**config.mk**
```make
export PLATFORM = asap7
export DESIGN_NAME = mem_port_arbiter
export DESIGN_NICKNAME = d
export VERILOG_FILES = /design/src/rtl/mem_arb_pkg.sv /design/src/rtl/mem_arb_starve.sv /design/src/rtl/mem_port_arbiter.sv
export SDC_FILE = /design/constraint.sdc
export NUM_CORES = 1
export LEC_CHECK = 0
export BUFFER_PORTS_ARGS = -buffer_cell BUFx2_ASAP7_75t_R
export CORE_MARGIN = 2.5
export CORE_UTILIZATION = 29
export CORNER = BC
export CTS_CLUSTER_DIAMETER = 30
export DETAILED_ROUTE_END_ITERATION = 12
export GPL_ROUTABILITY_DRIVEN = 0
export MAX_ROUTING_LAYER = M5
export PLACE_DENSITY = 0.55
export SLEW_MARGIN = 5
export SYNTH_ARGS = -nofsm -noshare
export SYNTH_HDL_FRONTEND = slang
export SYNTH_SLANG_ARGS = --single-unit
export TNS_END_PERCENT = 100
```
**constraint.sdc**
```tcl
# times in ps, capacitances in fF
create_clock -name clk -period 380 [get_ports clk]
set_input_delay 38 -clock clk [delete_from_list [all_inputs] [get_ports clk]]
set_output_delay 38 -clock clk [all_outputs]
set_load 2 [all_outputs]
```
**src/rtl/mem_arb_pkg.sv**
```systemverilog
// Shared types and constants for the unified memory port arbiter.
// Latency: n/a (declarations only).
// Backpressure: n/a.
package mem_arb_pkg;

  typedef enum logic [1:0] {
    IDLE   = 2'd0,
    ACCESS = 2'd1,
    RESP   = 2'd2
  } arb_state_t;

  localparam logic REQ_CPU = 1'b0;
  localparam logic REQ_DMA = 1'b1;

  localparam int STAT_W = 16;

  // Saturating increment for the statistics counters.
  function automatic logic [STAT_W-1:0] sat_inc(input logic [STAT_W-1:0] v);
    return (v == '1) ? v : v + STAT_W'(1);
  endfunction

endpackage

```
**src/rtl/mem_arb_starve.sv**
```systemverilog
// Winner select between cpu and dma with a starvation counter that forces dma through.
// Latency: grant is combinational from the requests; starve_cnt updates on the clock edge.
// Backpressure: only arbitrates while arb_en is high (arbiter in IDLE).
//
// Ports: clk, reset (sync, active-high); arb_en = arbiter is idle;
//        cpu_req/dma_req = pending requests; gnt_vld/gnt_id = grant this cycle and its winner.
module mem_arb_starve
  import mem_arb_pkg::*;
#(
  parameter int STARVE_MAX = 4
) (
  input  logic clk,
  input  logic reset,
  input  logic arb_en,
  input  logic cpu_req,
  input  logic dma_req,
  output logic gnt_vld,
  output logic gnt_id
);

  localparam int CW = (STARVE_MAX < 1) ? 1 : $clog2(STARVE_MAX + 1);
  localparam logic [CW-1:0] SMAX = CW'(STARVE_MAX);

  logic [CW-1:0] starve_cnt;

  // cpu has priority unless dma has waited through STARVE_MAX cpu grants.
  always_comb begin
    gnt_vld = arb_en & (cpu_req | dma_req);
    gnt_id  = (dma_req & (~cpu_req | (starve_cnt == SMAX))) ? REQ_DMA : REQ_CPU;
  end

  // Whenever dma_req is high in IDLE a grant is made, so the only way to
  // count up is a cpu grant that leaves dma waiting.
  always_ff @(posedge clk) begin
    if (reset) begin
      starve_cnt <= '0;
    end else if (arb_en) begin
      if (!dma_req || gnt_id == REQ_DMA) begin
        starve_cnt <= '0;
      end else if (starve_cnt != SMAX) begin
        starve_cnt <= starve_cnt + 1'b1;
      end
    end
  end

endmodule

```
**src/rtl/mem_port_arbiter.sv**
```systemverilog
// Shares one memory port between cpu (requester 0) and dma (requester 1) with a latency-counted FSM.
// Latency: request seen in IDLE at t -> strobes t+1..t+MEM_LAT -> one-cycle ack at t+MEM_LAT+1.
// Backpressure: requester holds req until ack; cpu_stall/dma_stall = req & ~ack; loser stays pending.
//
// Ports: clk, reset (sync, active-high); cpu_*/dma_* request, write enable, address, write data,
//        read data and ack per requester; mem_rd/mem_wr/mem_addr/mem_wdata/mem_rdata to memory;
//        busy = FSM not idle. Define MEM_ARB_STATS_EN to add saturating stat_* grant/conflict counters.
module mem_port_arbiter
  import mem_arb_pkg::*;
#(
  parameter int ADDR_W     = 32,
  parameter int DATA_W     = 32,
  parameter int MEM_LAT    = 1,
  parameter int STARVE_MAX = 4
) (
  input  logic              clk,
  input  logic              reset,
  input  logic              cpu_req,
  input  logic              cpu_we,
  input  logic [ADDR_W-1:0] cpu_addr,
  input  logic [DATA_W-1:0] cpu_wdata,
  output logic [DATA_W-1:0] cpu_rdata,
  output logic              cpu_ack,
  output logic              cpu_stall,
  input  logic              dma_req,
  input  logic              dma_we,
  input  logic [ADDR_W-1:0] dma_addr,
  input  logic [DATA_W-1:0] dma_wdata,
  output logic [DATA_W-1:0] dma_rdata,
  output logic              dma_ack,
  output logic              dma_stall,
  output logic              mem_rd,
  output logic              mem_wr,
  output logic [ADDR_W-1:0] mem_addr,
  output logic [DATA_W-1:0] mem_wdata,
  input  logic [DATA_W-1:0] mem_rdata,
  output logic              busy
`ifdef MEM_ARB_STATS_EN
  ,
  output logic [STAT_W-1:0] stat_cpu_grants,
  output logic [STAT_W-1:0] stat_dma_grants,
  output logic [STAT_W-1:0] stat_conflicts
`endif
);

  localparam int LW = (MEM_LAT < 2) ? 1 : $clog2(MEM_LAT);

  arb_state_t    state;
  logic [LW-1:0] lat_cnt;
  logic          we_l;
  logic          id_l;
  logic          idle;
  logic          gnt_vld;
  logic          gnt_id;

  assign idle = (state == IDLE);

  mem_arb_starve #(
    .STARVE_MAX (STARVE_MAX)
  ) u_starve (
    .clk     (clk),
    .reset   (reset),
    .arb_en  (idle),
    .cpu_req (cpu_req),
    .dma_req (dma_req),
    .gnt_vld (gnt_vld),
    .gnt_id  (gnt_id)
  );

  // mem_addr/mem_wdata double as the latched copy of the winner's request,
  // so later changes on the requester side cannot disturb an access.
  always_ff @(posedge clk) begin
    if (reset) begin
      state     <= IDLE;
      lat_cnt   <= '0;
      we_l      <= 1'b0;
      id_l      <= REQ_CPU;
      mem_addr  <= '0;
      mem_wdata <= '0;
      cpu_rdata <= '0;
      dma_rdata <= '0;
    end else begin
      case (state)
        IDLE: begin
          if (gnt_vld) begin
            id_l      <= gnt_id;
            we_l      <= (gnt_id == REQ_DMA) ? dma_we    : cpu_we;
            mem_addr  <= (gnt_id == REQ_DMA) ? dma_addr  : cpu_addr;
            mem_wdata <= (gnt_id == REQ_DMA) ? dma_wdata : cpu_wdata;
            lat_cnt   <= LW'(MEM_LAT - 1);
            state     <= ACCESS;
          end
        end
        ACCESS: begin
          if (lat_cnt == '0) begin
            if (!we_l) begin
              if (id_l == REQ_DMA) dma_rdata <= mem_rdata;
              else                 cpu_rdata <= mem_rdata;
            end
            state <= RESP;
          end else begin
            lat_cnt <= lat_cnt - 1'b1;
          end
        end
        RESP:    state <= IDLE;
        default: state <= IDLE;
      endcase
    end
  end

  assign mem_rd    = (state == ACCESS) & ~we_l;
  assign mem_wr    = (state == ACCESS) &  we_l;
  assign cpu_ack   = (state == RESP) & (id_l == REQ_CPU);
  assign dma_ack   = (state == RESP) & (id_l == REQ_DMA);
  assign cpu_stall = cpu_req & ~cpu_ack;
  assign dma_stall = dma_req & ~dma_ack;
  assign busy      = ~idle;

`ifdef MEM_ARB_STATS_EN
  always_ff @(posedge clk) begin
    if (reset) begin
      stat_cpu_grants <= '0;
      stat_dma_grants <= '0;
      stat_conflicts  <= '0;
    end else begin
      if (gnt_vld && gnt_id == REQ_CPU) stat_cpu_grants <= sat_inc(stat_cpu_grants);
      if (gnt_vld && gnt_id == REQ_DMA) stat_dma_grants <= sat_inc(stat_dma_grants);
      if (idle && cpu_req && dma_req)   stat_conflicts  <= sat_inc(stat_conflicts);
    end
  end
`endif

endmodule

```
After elaboration in Yosys (flattened, before gate mapping)
Index checks and enable logic that the tools add are counted.
{"block": "totals", "regBits": 136, "output_inout_bits": 135}
{"block": "classes", "addsub": 2, "n_eq_ne": 6, "mux": 12, "bitwise": 17, "n_reduce_logical": 11}
{"operator": "$mux 32", "n": 2}
{"operator": "$and 1x1->1", "n": 8}
{"operator": "$reduce_and 2->1", "n": 4}
{"operator": "$reduce_and 4->1", "n": 2}
{"operator": "$not 1->1", "n": 7}
{"operator": "$mux 3", "n": 2}
{"operator": "$mux 1", "n": 4}
{"operator": "$mux 2", "n": 2}
{"operator": "$pmux 2 s2", "n": 1}
{"operator": "$reduce_bool 2->1", "n": 2}
{"operator": "$add 3x1->3 const B", "n": 1}
{"operator": "$eq 3x3->1 const B", "n": 1}
{"operator": "$ne 3x3->1 const B", "n": 1}
{"operator": "$eq 2x1->1 const B", "n": 1}
{"operator": "$eq 2x2->1 const B", "n": 1}
{"operator": "$logic_not 2->1", "n": 1}
{"operator": "$ne 2x1->1 const B", "n": 1}
{"operator": "$ne 2x2->1 const B", "n": 1}
{"operator": "$or 1x1->1", "n": 2}
{"operator": "$pmux 1 s2", "n": 1}
{"operator": "$logic_not 1->1", "n": 1}
{"operator": "$logic_or 1x1->1", "n": 1}
{"operator": "$sub 1x1->1 const B", "n": 1}

Longest topological paths before layout
Gate-level depths: netlist of run 1.
{"block": "logic_depth", "ltp_word": 7, "ltp_mapped": 7, "ltp_nobuf": 4}

By module
Synthesis of run 1 repeated with hierarchy kept, for this count alone.
{"block": "hier_totals", "cells_unflattened": 747, "hier_area_um2": 93.225}
{"module": "mem_port_arbiter", "n_inst": 1, "cells_per_inst": 723, "area_each_um2": 90.265}
{"module": "mem_arb_starve", "n_inst": 1, "cells_per_inst": 24, "area_each_um2": 2.960}

Least setup slack after synthesis of run 1
No wires, ideal clock.
{"block": "synth_path", "path_type": "register to register", "start": "register state[0]", "end": "register mem_addr[10]", "setup_ps": 15.2, "t_arrival_ps": 172.2, "path_slack_ps": 192.6, "stages_incl_launch_ff": 8, "n_path_buf": 3, "synth_period_minus_slack_ps": 187.4, "cell_sequence": "DFFHQNx1 NAND2x2 AO21x1 BUFx6f BUFx12f BUFx3 AOI21x1 OA211x2"}
{"block": "synth_via", "elab_chain_len": 3}
{"item": "from (decl)", "line": "mem_port_arbiter.sv:48", "source": "arb_state_t state;"}
{"item": "from (signal assigned)", "line": "mem_port_arbiter.sv:74", "source": "state <= IDLE;"}
{"item": "from (signal assigned)", "line": "mem_port_arbiter.sv:91", "source": "state <= ACCESS;"}
{"item": "from (signal assigned)", "line": "mem_port_arbiter.sv:100", "source": "state <= RESP;"}
{"item": "$logic_not 2->1 *", "line": "mem_port_arbiter.sv:56, mem_port_arbiter.sv:83"}
{"item": "$and 1x1->1", "line": "mem_arb_starve.sv:28", "source": "gnt_vld = arb_en & (cpu_req | dma_req);"}
{"item": "$reduce_and 2->1 (no source line) *"}
{"item": "to (signal assigned)", "line": "mem_port_arbiter.sv:88", "source": "mem_addr <= (gnt_id == REQ_DMA) ? dma_addr : cpu_addr;"}
{"item": "to (decl)", "line": "mem_port_arbiter.sv:34", "source": "output logic [ADDR_W-1:0] mem_addr,"}
Mark *: on every way between the ends. The rest lies on a longest branch, timed or not.
A chain may end at the register's enable or synchronous reset.

Worst setup path in the final report of run 1
{"block": "layout_path", "start": "register state[0]", "end": "register mem_addr[28]"}
Same word-level chain as after synthesis.

==> summary.md, run 1 <==
| Metric | Value |
|---|---|
| Final period util | approximately four fifths |
| Nets | roughly 1200 |
| Cell Pwr Density | ~14000 mW/mm^2 |
| Antenna Diode Count | 0 |
| Root Driver | BUFx4 |
| Post-synth top area cell | DFFHQNx1 |
| Sequential area share after synthesis | approximately two fifths |
| Worst-skew pair later-pin latency | about 62 ps |
| Slew Limit Fails | 0 |
| DRT iter0 DRCs | between 150 and 200 |
| Most common cell in the netlist | INVx1 |
| Worst slew pin tran | approximately 320 ps |
| Hold Vio Cnt, Final | 0 |
| Total wire length | approximately 3 mm |
| Routed vias | ~7500 |
| CTS Buf Count | 17 |
| Post-synth top area share | around two fifths |
| Synth-to-Final Area Change | 31.0% |
| GR Overflow Total | 0 |
| Core area | between 300 and 400 um^2 |
| Asr flop ratio synth | 0% |
| Chip height | ~23 um |
| Routed Antenna Nets | 0 |
| Top cells by instance count after synthesis | INVx1, DFFHQNx1, OA211x2, NAND2x1 |
| Drt first pass iters | 4 |
| Req. time, crit path | approximately 440 ps |
| Fmax | approximately 3300 MHz |
| Leak Pwr | about 77 nW |
| Distinct cell type count after synthesis | 23 |
| Max-Cap Viols | 0 |
| Synth Instances | 759 |
| Largest net degree at the start of global routing | roughly 110 |
| DRC violations left | 0 |
| Die extent in x | ~23 um |
| IO buf count | 300 |
| Number of cell rows | 66 |
| # fillers | 1611 |
| Peak VDD IR | between 0.004 and 0.005 V |
| Fraction of layout cells with a size suffix above 1 | 54.3% |
| Starting Density | 29.5% |
| Clock Sinks | ~140 |
| Setup crit start kind | register |
| Vias/cell | 6.24 |
| RSZ-0062 raised after global routing | no |
| Syn nets | 925 |
| Kind of end point of the critical path | register |
| Netlist Area Pre-Place | 94.4 um^2 |
| Total power | roughly 1.7 mW |
| Setup Crit Path Kind | register to register |
| Design area | 124 um^2 |
| CTS tree | built |
| Boundary Pins | 301 |
| Slew headroom | 0.145% |
| Hold Crit Class | input pin to register |
| Die area | 531 um^2 |
| Clk pin slew, worst setup/hold paths | around 14 ps |
| Synth Flop Type | DFFHQNx1 |
| Critical Path Fanout Max | 113 |
| Total GRT Usage | under 10% |
| Post-DP HPWL | between 2 and 2.5 mm |
| Post-layout min period | between 300 and 400 ps |
| Htree depth | 4 |
| Clock Skews | 4.00 ps |
| Clock tree buffer depth | 2 |
| Outcome | completed |
| Number of register bits inferred by synthesis | about 140 |
| Synth top area cells | DFFHQNx1, OA211x2, AOI21x1 |
| Final cell count without fillers | 1200 |
| Vias in the first global route | 7187 |
| Yosys warnings | 1 |
| DP Area | about 120 um^2 |
| Routed WL per cell | 2.45 um |
| Fin Setup TNS | 0 ps |
| Placed insts | 1136 |
| Worst Path Arrival | 362 ps |
| First-pass GRT wire length | 4.26 mm |
| Final setup vio count | 0 |
| Syn_area_per_cell | 0.124 um^2 |
routing by layer:
metal  global-route usage, %  up-vias  wire (um)
M1                         -     3094          -
M2                      13.6     3804       1140
M3                      9.43      481       1020
M4                      6.87      114        601
M5                      2.57        0        172
M6                         -        0          0
M7                         -        -          0
registers in the layout (all words and copies together), names as in the netlist:
name / count
cpu_rdata: 32
mem_addr: 32
id_l: 1
dma_rdata: 32
we_l: 1
u_starve.starve_cnt: 3
state: 2
mem_wdata: 32
logic make-up after synthesis:
logic type	after synthesis	synth area share [%]
buf+inv	203	12.9
simple gates	215	20.0
compound gates	205	25.2
flops	135	41.7
xor+xnor	1	0.170
cell type report:
cell class / instances / area (um^2) / share of cell area [%]
clock inverter: 11 / 1.15 / 0.932
tap: 132 / 3.85 / 3.11
timing repair buffer: 342 / 25.4 / 20.6
inverter: 138 / 6.04 / 4.88
multi-input combinational: 421 / 42.9 / 34.7
clock buffer: 21 / 4.91 / 3.98
sequential: 135 / 39.4 / 31.8
path summary, 6_finish.rpt:
path                                       to     startpoint  depth (start not counted)  slack [ps]
worst max-delay path             mem_addr[28]       state[0]                          5          77
worst min-delay path            cpu_rdata[31]  mem_rdata[31]                          3           8
worst max register to register   mem_addr[28]       state[0]                          5          77
worst min register to register       state[1]       state[1]                          1          52
per-stage QoR:
step                util, %  hold WS [ps]  setup WS [ps]
floorplan                 -          48.3            193
global placement       36.0          51.5            140
detailed placement     36.0          51.9            139
CTS                    38.6          4.82            143
global route           38.6          4.04            107
finish                 38.6          7.92           77.3
power breakdown:
| group | total (mW) | leakage, nW | internal, mW | switching (mW) |
|---|---|---|---|---|
| Clock | 0.641 | 5.50 | 0.388 | 0.253 |
| Combinational | 0.384 | 49.4 | 0.209 | 0.175 |
| Sequential | 0.647 | 21.9 | 0.608 | 0.0383 |
| Total | 1.67 | 76.7 | 1.21 | 0.466 |
cells in the final DEF (no fill, tap or decap), types with 4 or more instances in the layout:
cell type / n
BUFx2: 332
INVx1: 138
DFFHQNx1: 135
OA211x2: 131
NAND2x1: 67
OR3x1: 66
AOI21x1: 66
OR2x2: 65
BUFx10: 16
AND3x1: 7
INVx3: 7
BUFx6f: 6
NOR2x1: 4
BUFx3: 4
critical path, stage by stage (launching register included):
cell	delay, ps
DFFHQNx1	56
NAND2x2	17
AO21x2	26
BUFx6f	24
OR2x2	51
OA211x2	23
repair_timing:
| action | CTS | global route |
|---|---|---|
| endpoints found under the hold margin | 64 | 0 |
| hold buffers | 32 | 0 |
| resized for setup | 0 | 0 |
| setup endpoints to repair | 0 | 0 |
| setup buffers | 0 | 0 |
No activity file was read; power rests on OpenSTA's default activity.
==> inputs of run 2 (changes only) <==
Clock period 380 ps to 300 ps, I/O delays scaled along.
==> run 2 against run 1 <==
Effect of this change:
- via count grew 11%
- global-route usage grew 0.28 points
- core utilization grew 3.4 points
- non-clock buffer count grew 152
- design area grew 8.9%
- first-iteration DRC count shrank 29%
- worst hold slack lost 5.0 ps
- wire length grew 3.2%
- register-to-register slack lost 19 ps
- sequential share of layout area shrank 2.6 points
- critical path depth grew 1
- clock skew shrank 1.2 ps
==> summary.md, run 2 (synthesis gave the netlist of run 1 again) <==
| Metric | Value |
|---|---|
| Htree depth | 4 (unchanged) |
| Slew Limit Fails | 0 (unchanged) |
| Critical path's top delay family | flip-flops |
| Slew headroom | 47.5% (+47 points) |
| Setup Crit Path Kind | register to register |
| M3 WL | 1.07 mm (+5.4%) |
| WL M2 | 1.20 mm (+4.8%) |
| Clock Skews | 2.83 ps (-1.17 ps) |
| Worst path slowest cell | DFFHQNx1 |
| Most frequent cells in the layout | BUFx2, INVx1, DFFHQNx1 |
| CP peak stage delay | 56 ps (about the same) |
| Req. time, crit path | 357 ps (-82 ps) |
| Total GRT Usage | 8.68% (+0.28 points) |
| Post-DP HPWL | 2.20 mm (-2.2%) |
| Fraction of layout cells with a size suffix above 1 | 60.0% (+5.7 points) |
| Die area | 531 um^2 (unchanged) |
| Fin Setup TNS | 0 ps (unchanged) |
| Crit-path cells | NAND2x2, AO21x2, BUFx6f, OR3x1, OA211x2, BUFx2 |
| Setup crit start kind | register |
| Die extent in x | 23.0 um (unchanged) |
| Routed WL per cell | 2.24 um (-8.4%) |
| Fin util | 42.0% (+3.4 points) |
| Hold Crit Class | input pin to register |
| Leak Pwr | 83.6 nW (+8.9%) |
| GR Overflow Total | 0 (unchanged) |
| Routed Antenna Nets | 0 (unchanged) |
| Post-layout min period | 242 ps (-60.5 ps) |
| Critical Path Fanout Max | 70 (-38%) |
| Worst Hold Slack | 2.90 ps (-5.02 ps) |
| First-pass GRT wire length | 4.44 mm (+4.4%) |
| Vias in the first global route | 7794 (+8.4%) |
| Commonest non-fill, non-tap cell in the layout | BUFx2 |
| Final cell count without fillers | 1352 (+13%) |
| Chip height | 23.0 um (unchanged) |
| Final setup vio count | 0 (unchanged) |
| Root Driver | BUFx4 |
| DRC violations left | 0 (unchanged) |
| Boundary Pins | 301 (unchanged) |
| Drt first pass iters | 4 (unchanged) |
| M4 wire length | 596 um (-0.83%) |
| DRT iter0 DRCs | 139 (-29%) |
| Clock tree buffer depth | 2 (unchanged) |
| Core area | 320 um^2 (unchanged) |
| CP bufs+invs | 2 (+1) |
| Worst Path Arrival | 299 ps (-63 ps) |
| Vias/cell | 6.15 (-1.5%) |
| Largest net degree at the start of global routing | 71 (-38%) |
| Routed vias | 8315 (+11%) |
| Total wire length | 3.03 mm (+3.2%) |
| CTS tree | built |
| Highest routed layer | M5 |
| Fmax | 4130 MHz (+25%) |
| Cell Pwr Density | 16100 mW/mm^2 (+19%) |
| Final period util | 80.7% (+1.1 points) |
| Placed insts | 1137 (+0.088%) |
| Synth-to-Final Area Change | 42.6% |
| Starting Density | 29.5% (unchanged) |
| Clk pin slew, worst setup/hold paths | 13 ps (about the same) |
| Max-Cap Viols | 0 (unchanged) |
| RSZ-0062 raised after global routing | no |
| IO buf count | 300 (unchanged) |
| CTS Buf Count | 17 (unchanged) |
| Peak VDD IR | 0.00548 V (+19%) |
| Nets | 1373 (+12%) |
| Hold Vio Cnt, Final | 0 (unchanged) |
| Kind of end point of the critical path | register |
| Outcome | completed |
| Worst slew pin tran | 168 ps (-152 ps) |
| Worst-skew pair later-pin latency | 61 ps (about the same) |
| Total power | 2.17 mW (+30%) |
| Number of cell rows | 66 (unchanged) |
| Antenna Diode Count | 0 (unchanged) |
| Clock Sinks | 135 (unchanged) |
==> run 2: cell type report <==
cell class | instances | area, um^2
Inverter | 138 | 6.04
Clock inverter | 7 | 0.569
Tap cell | 132 | 3.85
Sequential cell | 135 | 39.4
Multi-Input combinational cell | 421 | 42.9
Fill cell | 1679 | 186
Clock buffer | 25 | 5.29
Timing Repair Buffer | 494 | 36.6
==> run 2: final timing paths <==
kind,startpoint,to,slack (ps),depth (start not counted)
setup reg to reg,state[0],mem_addr[18],58,6
hold / removal,cpu_wdata[12],mem_wdata[12],3,3
setup / recovery,state[0],mem_addr[18],58,6
hold reg to reg,u_starve.starve_cnt[2],u_starve.starve_cnt[2],51,2
==> run 2: worst register-to-register path: cells and delay by family, from the launching register on <==
kind,cells,stage delay (ps)
AOI/OAI and AO/OA,2,53
buffers and inverters,2,36
and+or+nand+nor,2,92
DFF,1,56
==> run 2: through the flow <==
step	setup WS, ps	area [um^2]
2_1_floorplan	113	94.4
5_1_grt	43.1	135
6_report	57.8	135
3_5_place_dp	74.8	115
4_1_cts	63.8	133
3_3_place_gp	78.9	115
==> run 2: timing repair <==
action / 4_1_cts / 5_1_grt
hold endpoints to repair: 116 / 20
setup buffers: 0 / 0
resized for setup: 0 / 0
hold buffers: 156 / 27
==> run 2: power breakdown <==
group	switching [mW]	internal, mW
Clock	0.305	0.506
Sequential	0.0485	0.771
Combinational	0.238	0.301
==> run 2: routing by layer <==
| metal | GRT usage [%] | vias to the layer above |
|---|---|---|
| M1 | - | 3398 |
| M2 | 14.3 | 4248 |
| M3 | 9.74 | 559 |
| M4 | 6.98 | 110 |
| M5 | 2.55 | 0 |
| M6 | - | 0 |
| M7 | - | - |
==> inputs of run 3 (changes only) <==
Settings changed: ABC_AREA set to 1.
Clock period 300 ps to 250 ps, I/O delays scaled along.
==> run 3 against run 2 <==
Effect of this change:
- count of clock-buffer cells in the layout rose by 5
- clock power rose by 47%
- synthesized area rose by 5.2%
- largest power group is now the clock network
- global-route usage rose by 0.47 points
- critical path type unchanged
- highest routed layer unchanged
- maximum frequency rose by 8.0%
==> summary.md, run 3 <==
| Metric | Value |
|---|---|
| M3 WL | 1.48 mm (+38%) |
| WL M2 | 1.25 mm (+4.1%) |
| Hold Vio Cnt, Final | 0 (unchanged) |
| Hold Crit Class | input pin to register |
| Clock Sinks | 135 (unchanged) |
| Yosys warnings | 1 (unchanged) |
| Post-DP HPWL | 2.44 mm (+11%) |
| Leak Pwr | 92.3 nW (+10%) |
| Largest net degree at the start of global routing | 66 (-7.0%) |
| Synth top area cells | DFFHQNx1, AOI21x1, OAI21x1 |
| Final setup vio count | 0 (unchanged) |
| Syn nets | 953 (+3.0%) |
| Reg2reg start | u_starve.starve_cnt[0] |
| Total GRT Usage | 9.15% (+0.47 points) |
| R2r endpoint | mem_addr[30] |
| IO buf count | 300 (unchanged) |
| Antenna Diode Count | 0 (unchanged) |
| Core area | 334 um^2 (+4.3%) |
| Boundary Pins | 301 (unchanged) |
| Outcome | completed |
| Startpoint of the worst hold path | dma_wdata[31] |
| Htree depth | 4 (unchanged) |
| Routed vias | 9972 (+20%) |
| First-pass GRT wire length | 4.84 mm (+9.0%) |
| Routed Antenna Nets | 0 (unchanged) |
| Max-Cap Viols | 0 (unchanged) |
| Vias/cell | 5.87 (-4.6%) |
| Routed WL per cell | 2.03 um (-9.2%) |
| Worst Hold Slack | 2.29 ps (-0.602 ps) |
| Fraction of layout cells with a size suffix above 1 | 54.6% (-5.4 points) |
| Setup crit start kind | register |
| Fin util | 49.4% (+7.4 points) |
| Number of register bits inferred by synthesis | 135 (unchanged) |
| Sink of the worst hold path | mem_wdata[31] |
| # resized after CTS | 0 (unchanged) |
| Combinational Power Share | 27.2% (+2.4 points) |
| Slew Limit Fails | 0 (unchanged) |
| Sequential Power Share | 32.5% (-5.3 points) |
| Synth Instances | 787 (+3.7%) |
| Fmax | 4460 MHz (+8.0%) |
| Worst Path Arrival | 279 ps (-20 ps) |
| Die area | 553 um^2 (+4.1%) |
| Worst slew pin tran | 212 ps (+44.0 ps) |
| Worst-skew pair later-pin latency | 63 ps (+2 ps) |
| Post-synth top area share | 39.6% (-2.1 points) |
| DRT iter0 DRCs | 139 (unchanged) |
| Clk pwr share | 40.3% (+2.9 points) |
| Hold path cells | 5 (+2) |
| Clock Skews | 3.29 ps (+0.464 ps) |
| Clock tree buffer depth | 2 (unchanged) |
| CTS tree | built |
| Req. time, crit path | 305 ps (-52 ps) |
| Final period util | 89.7% (+8.9 points) |
| Total wire length | 3.46 mm (+14%) |
| RSZ-0062 raised after global routing | no |
| Switching Power | 0.810 mW (+37%) |
| R2R depth | 8 (+2) |
| Post-layout min period | 224 ps (-18.0 ps) |
| Synth-to-Final Area Change | 66.1% |
| Post-synth top area cell | DFFHQNx1 |
| Slew headroom | 33.8% (-14 points) |
| Root Driver | BUFx4 |
| Syn_area_per_cell | 0.126 um^2 (+1.5%) |
| M4 wire length | 513 um (-14%) |
| Sequential area share after synthesis | 39.6% (-2.1 points) |
| Reg area | 39.4 um^2 (unchanged) |
| Kind of end point of the critical path | register |
| CTS Buf Count | 17 (unchanged) |
| Netlist Area Pre-Place | 99.3 um^2 (+5.2%) |
| Nets | 1718 (+25%) |
| Most common cell in the netlist | AOI21x1 |
| Total power | 2.96 mW (+37%) |
| Vias in the first global route | 8474 (+8.7%) |
| Clk pin slew, worst setup/hold paths | 13 ps (about the same) |
| Starting Density | 29.7% (+0.28 points) |
| DRC violations left | 0 (unchanged) |
| Drt first pass iters | 2 (-2) |
| Number of cell rows | 67 (+1.5%) |
| GR Overflow Total | 0 (unchanged) |
| Die extent in x | 23.5 um (+2.0%) |
| Commonest non-fill, non-tap cell in the layout | BUFx2 |
| Footprint of the multi-input gates | 46.7 um^2 (+9.0%) |
| Synth Flop Type | DFFHQNx1 |
| Asr flop ratio synth | 0% (unchanged) |
| Top cells by instance count after synthesis | AOI21x1, INVx1, DFFHQNx1, OAI21x1, AO21x1 |
| FF-to-FF setup slack | 26 ps (-32 ps) |
| Fin Setup TNS | 0 ps (unchanged) |
| Peak VDD IR | 0.00682 V (+25%) |
| Sw frac | 27.3% (+0.095 points) |
| Critical Path Fanout Max | 49 (-30%) |
| Chip height | 23.5 um (+2.0%) |
| # fillers | 1687 (+0.48%) |
| Most frequent cells in the layout | BUFx2, AOI21x1, INVx1 |
| Setup Crit Path Kind | register to register |
| Cell Int Power | 2.15 mW (+36%) |
| Distinct cell type count after synthesis | 22 (-4.3%) |
| Cell Pwr Density | 18000 mW/mm^2 (+11%) |
## run 3: worst max-delay path by stage
stage | start | endpoint | slack [ps]
after CTS | state[1] | cpu_stall | 30
after global placement | state[0] | mem_addr[3] | 50
after global routing | u_starve.starve_cnt[0] | mem_addr[22] | 16
final | u_starve.starve_cnt[0] | mem_addr[30] | 26
after detailed placement | state[1] | mem_addr[31] | 47
after floorplan | state[0] | mem_wdata[10] | 83
## run 3: repair_timing
action	CTS	global route
setup endpoints to repair	0	0
hold buffers	244	240
setup buffers	0	0
endpoints found under the hold margin	131	131
## run 3: area by class of cell
cell class	instances	area share [%]
clock inverters	2	0.106
multi-input cells	419	28.3
clock buffers	30	4.38
well taps	134	2.37
repair buffers	808	36.4
inverters	171	4.59
flip-flops and latches	135	23.9
## run 3: metrics by stage
stage	setup slack [ps]	cell area, um^2	instances
2_1_floorplan	82.6	99.3	787
3_3_place_gp	50.1	122	1183
3_5_place_dp	47.4	122	1183
4_1_cts	29.8	148	1459
5_1_grt	16.1	165	1699
6_report	25.8	165	1699
## run 3: power by group through the flow
| stage | Combinational (mW) | Clock (mW) | Sequential [mW] |
|---|---|---|---|
| floorplan | 0.427 | 0 | 0.982 |
| global placement | 0.608 | 0 | 0.987 |
| detailed placement | 0.610 | 0 | 0.987 |
| CTS | 0.720 | 1.21 | 0.963 |
| global route | 0.848 | 1.24 | 0.966 |
| finish | 0.806 | 1.19 | 0.963 |
## run 3: critical path, cell delays in order, from the launching register on
cell and delay (ps):
DFFHQNx1 52, NAND2x1 18, OAI21x1 13, INVx2 10, BUFx6f 25, OAI21x1 14, BUFx2 19, AOI21x1 7
BUFx2 13
## run 3: layer usage
layer,up-vias,share of wire [%],global-route usage [%]
M6,0,0,-
M1,4068,-,-
M5,0,6.2,2.98
M3,649,43,12.2
M2,5105,36,14.4
M4,150,15,5.27
M7,-,0,-
## run 3: cells by family (layout without fill, tap and decap cells)
group / after synthesis / after routing / share of synthesized area, %
compound gates: 394 / 394 / 44.3
buf+inv: 233 / 1011 / 13.3
flops: 135 / 135 / 39.6
simple gates: 23 / 23 / 2.41
xor+xnor: 2 / 2 / 0.323
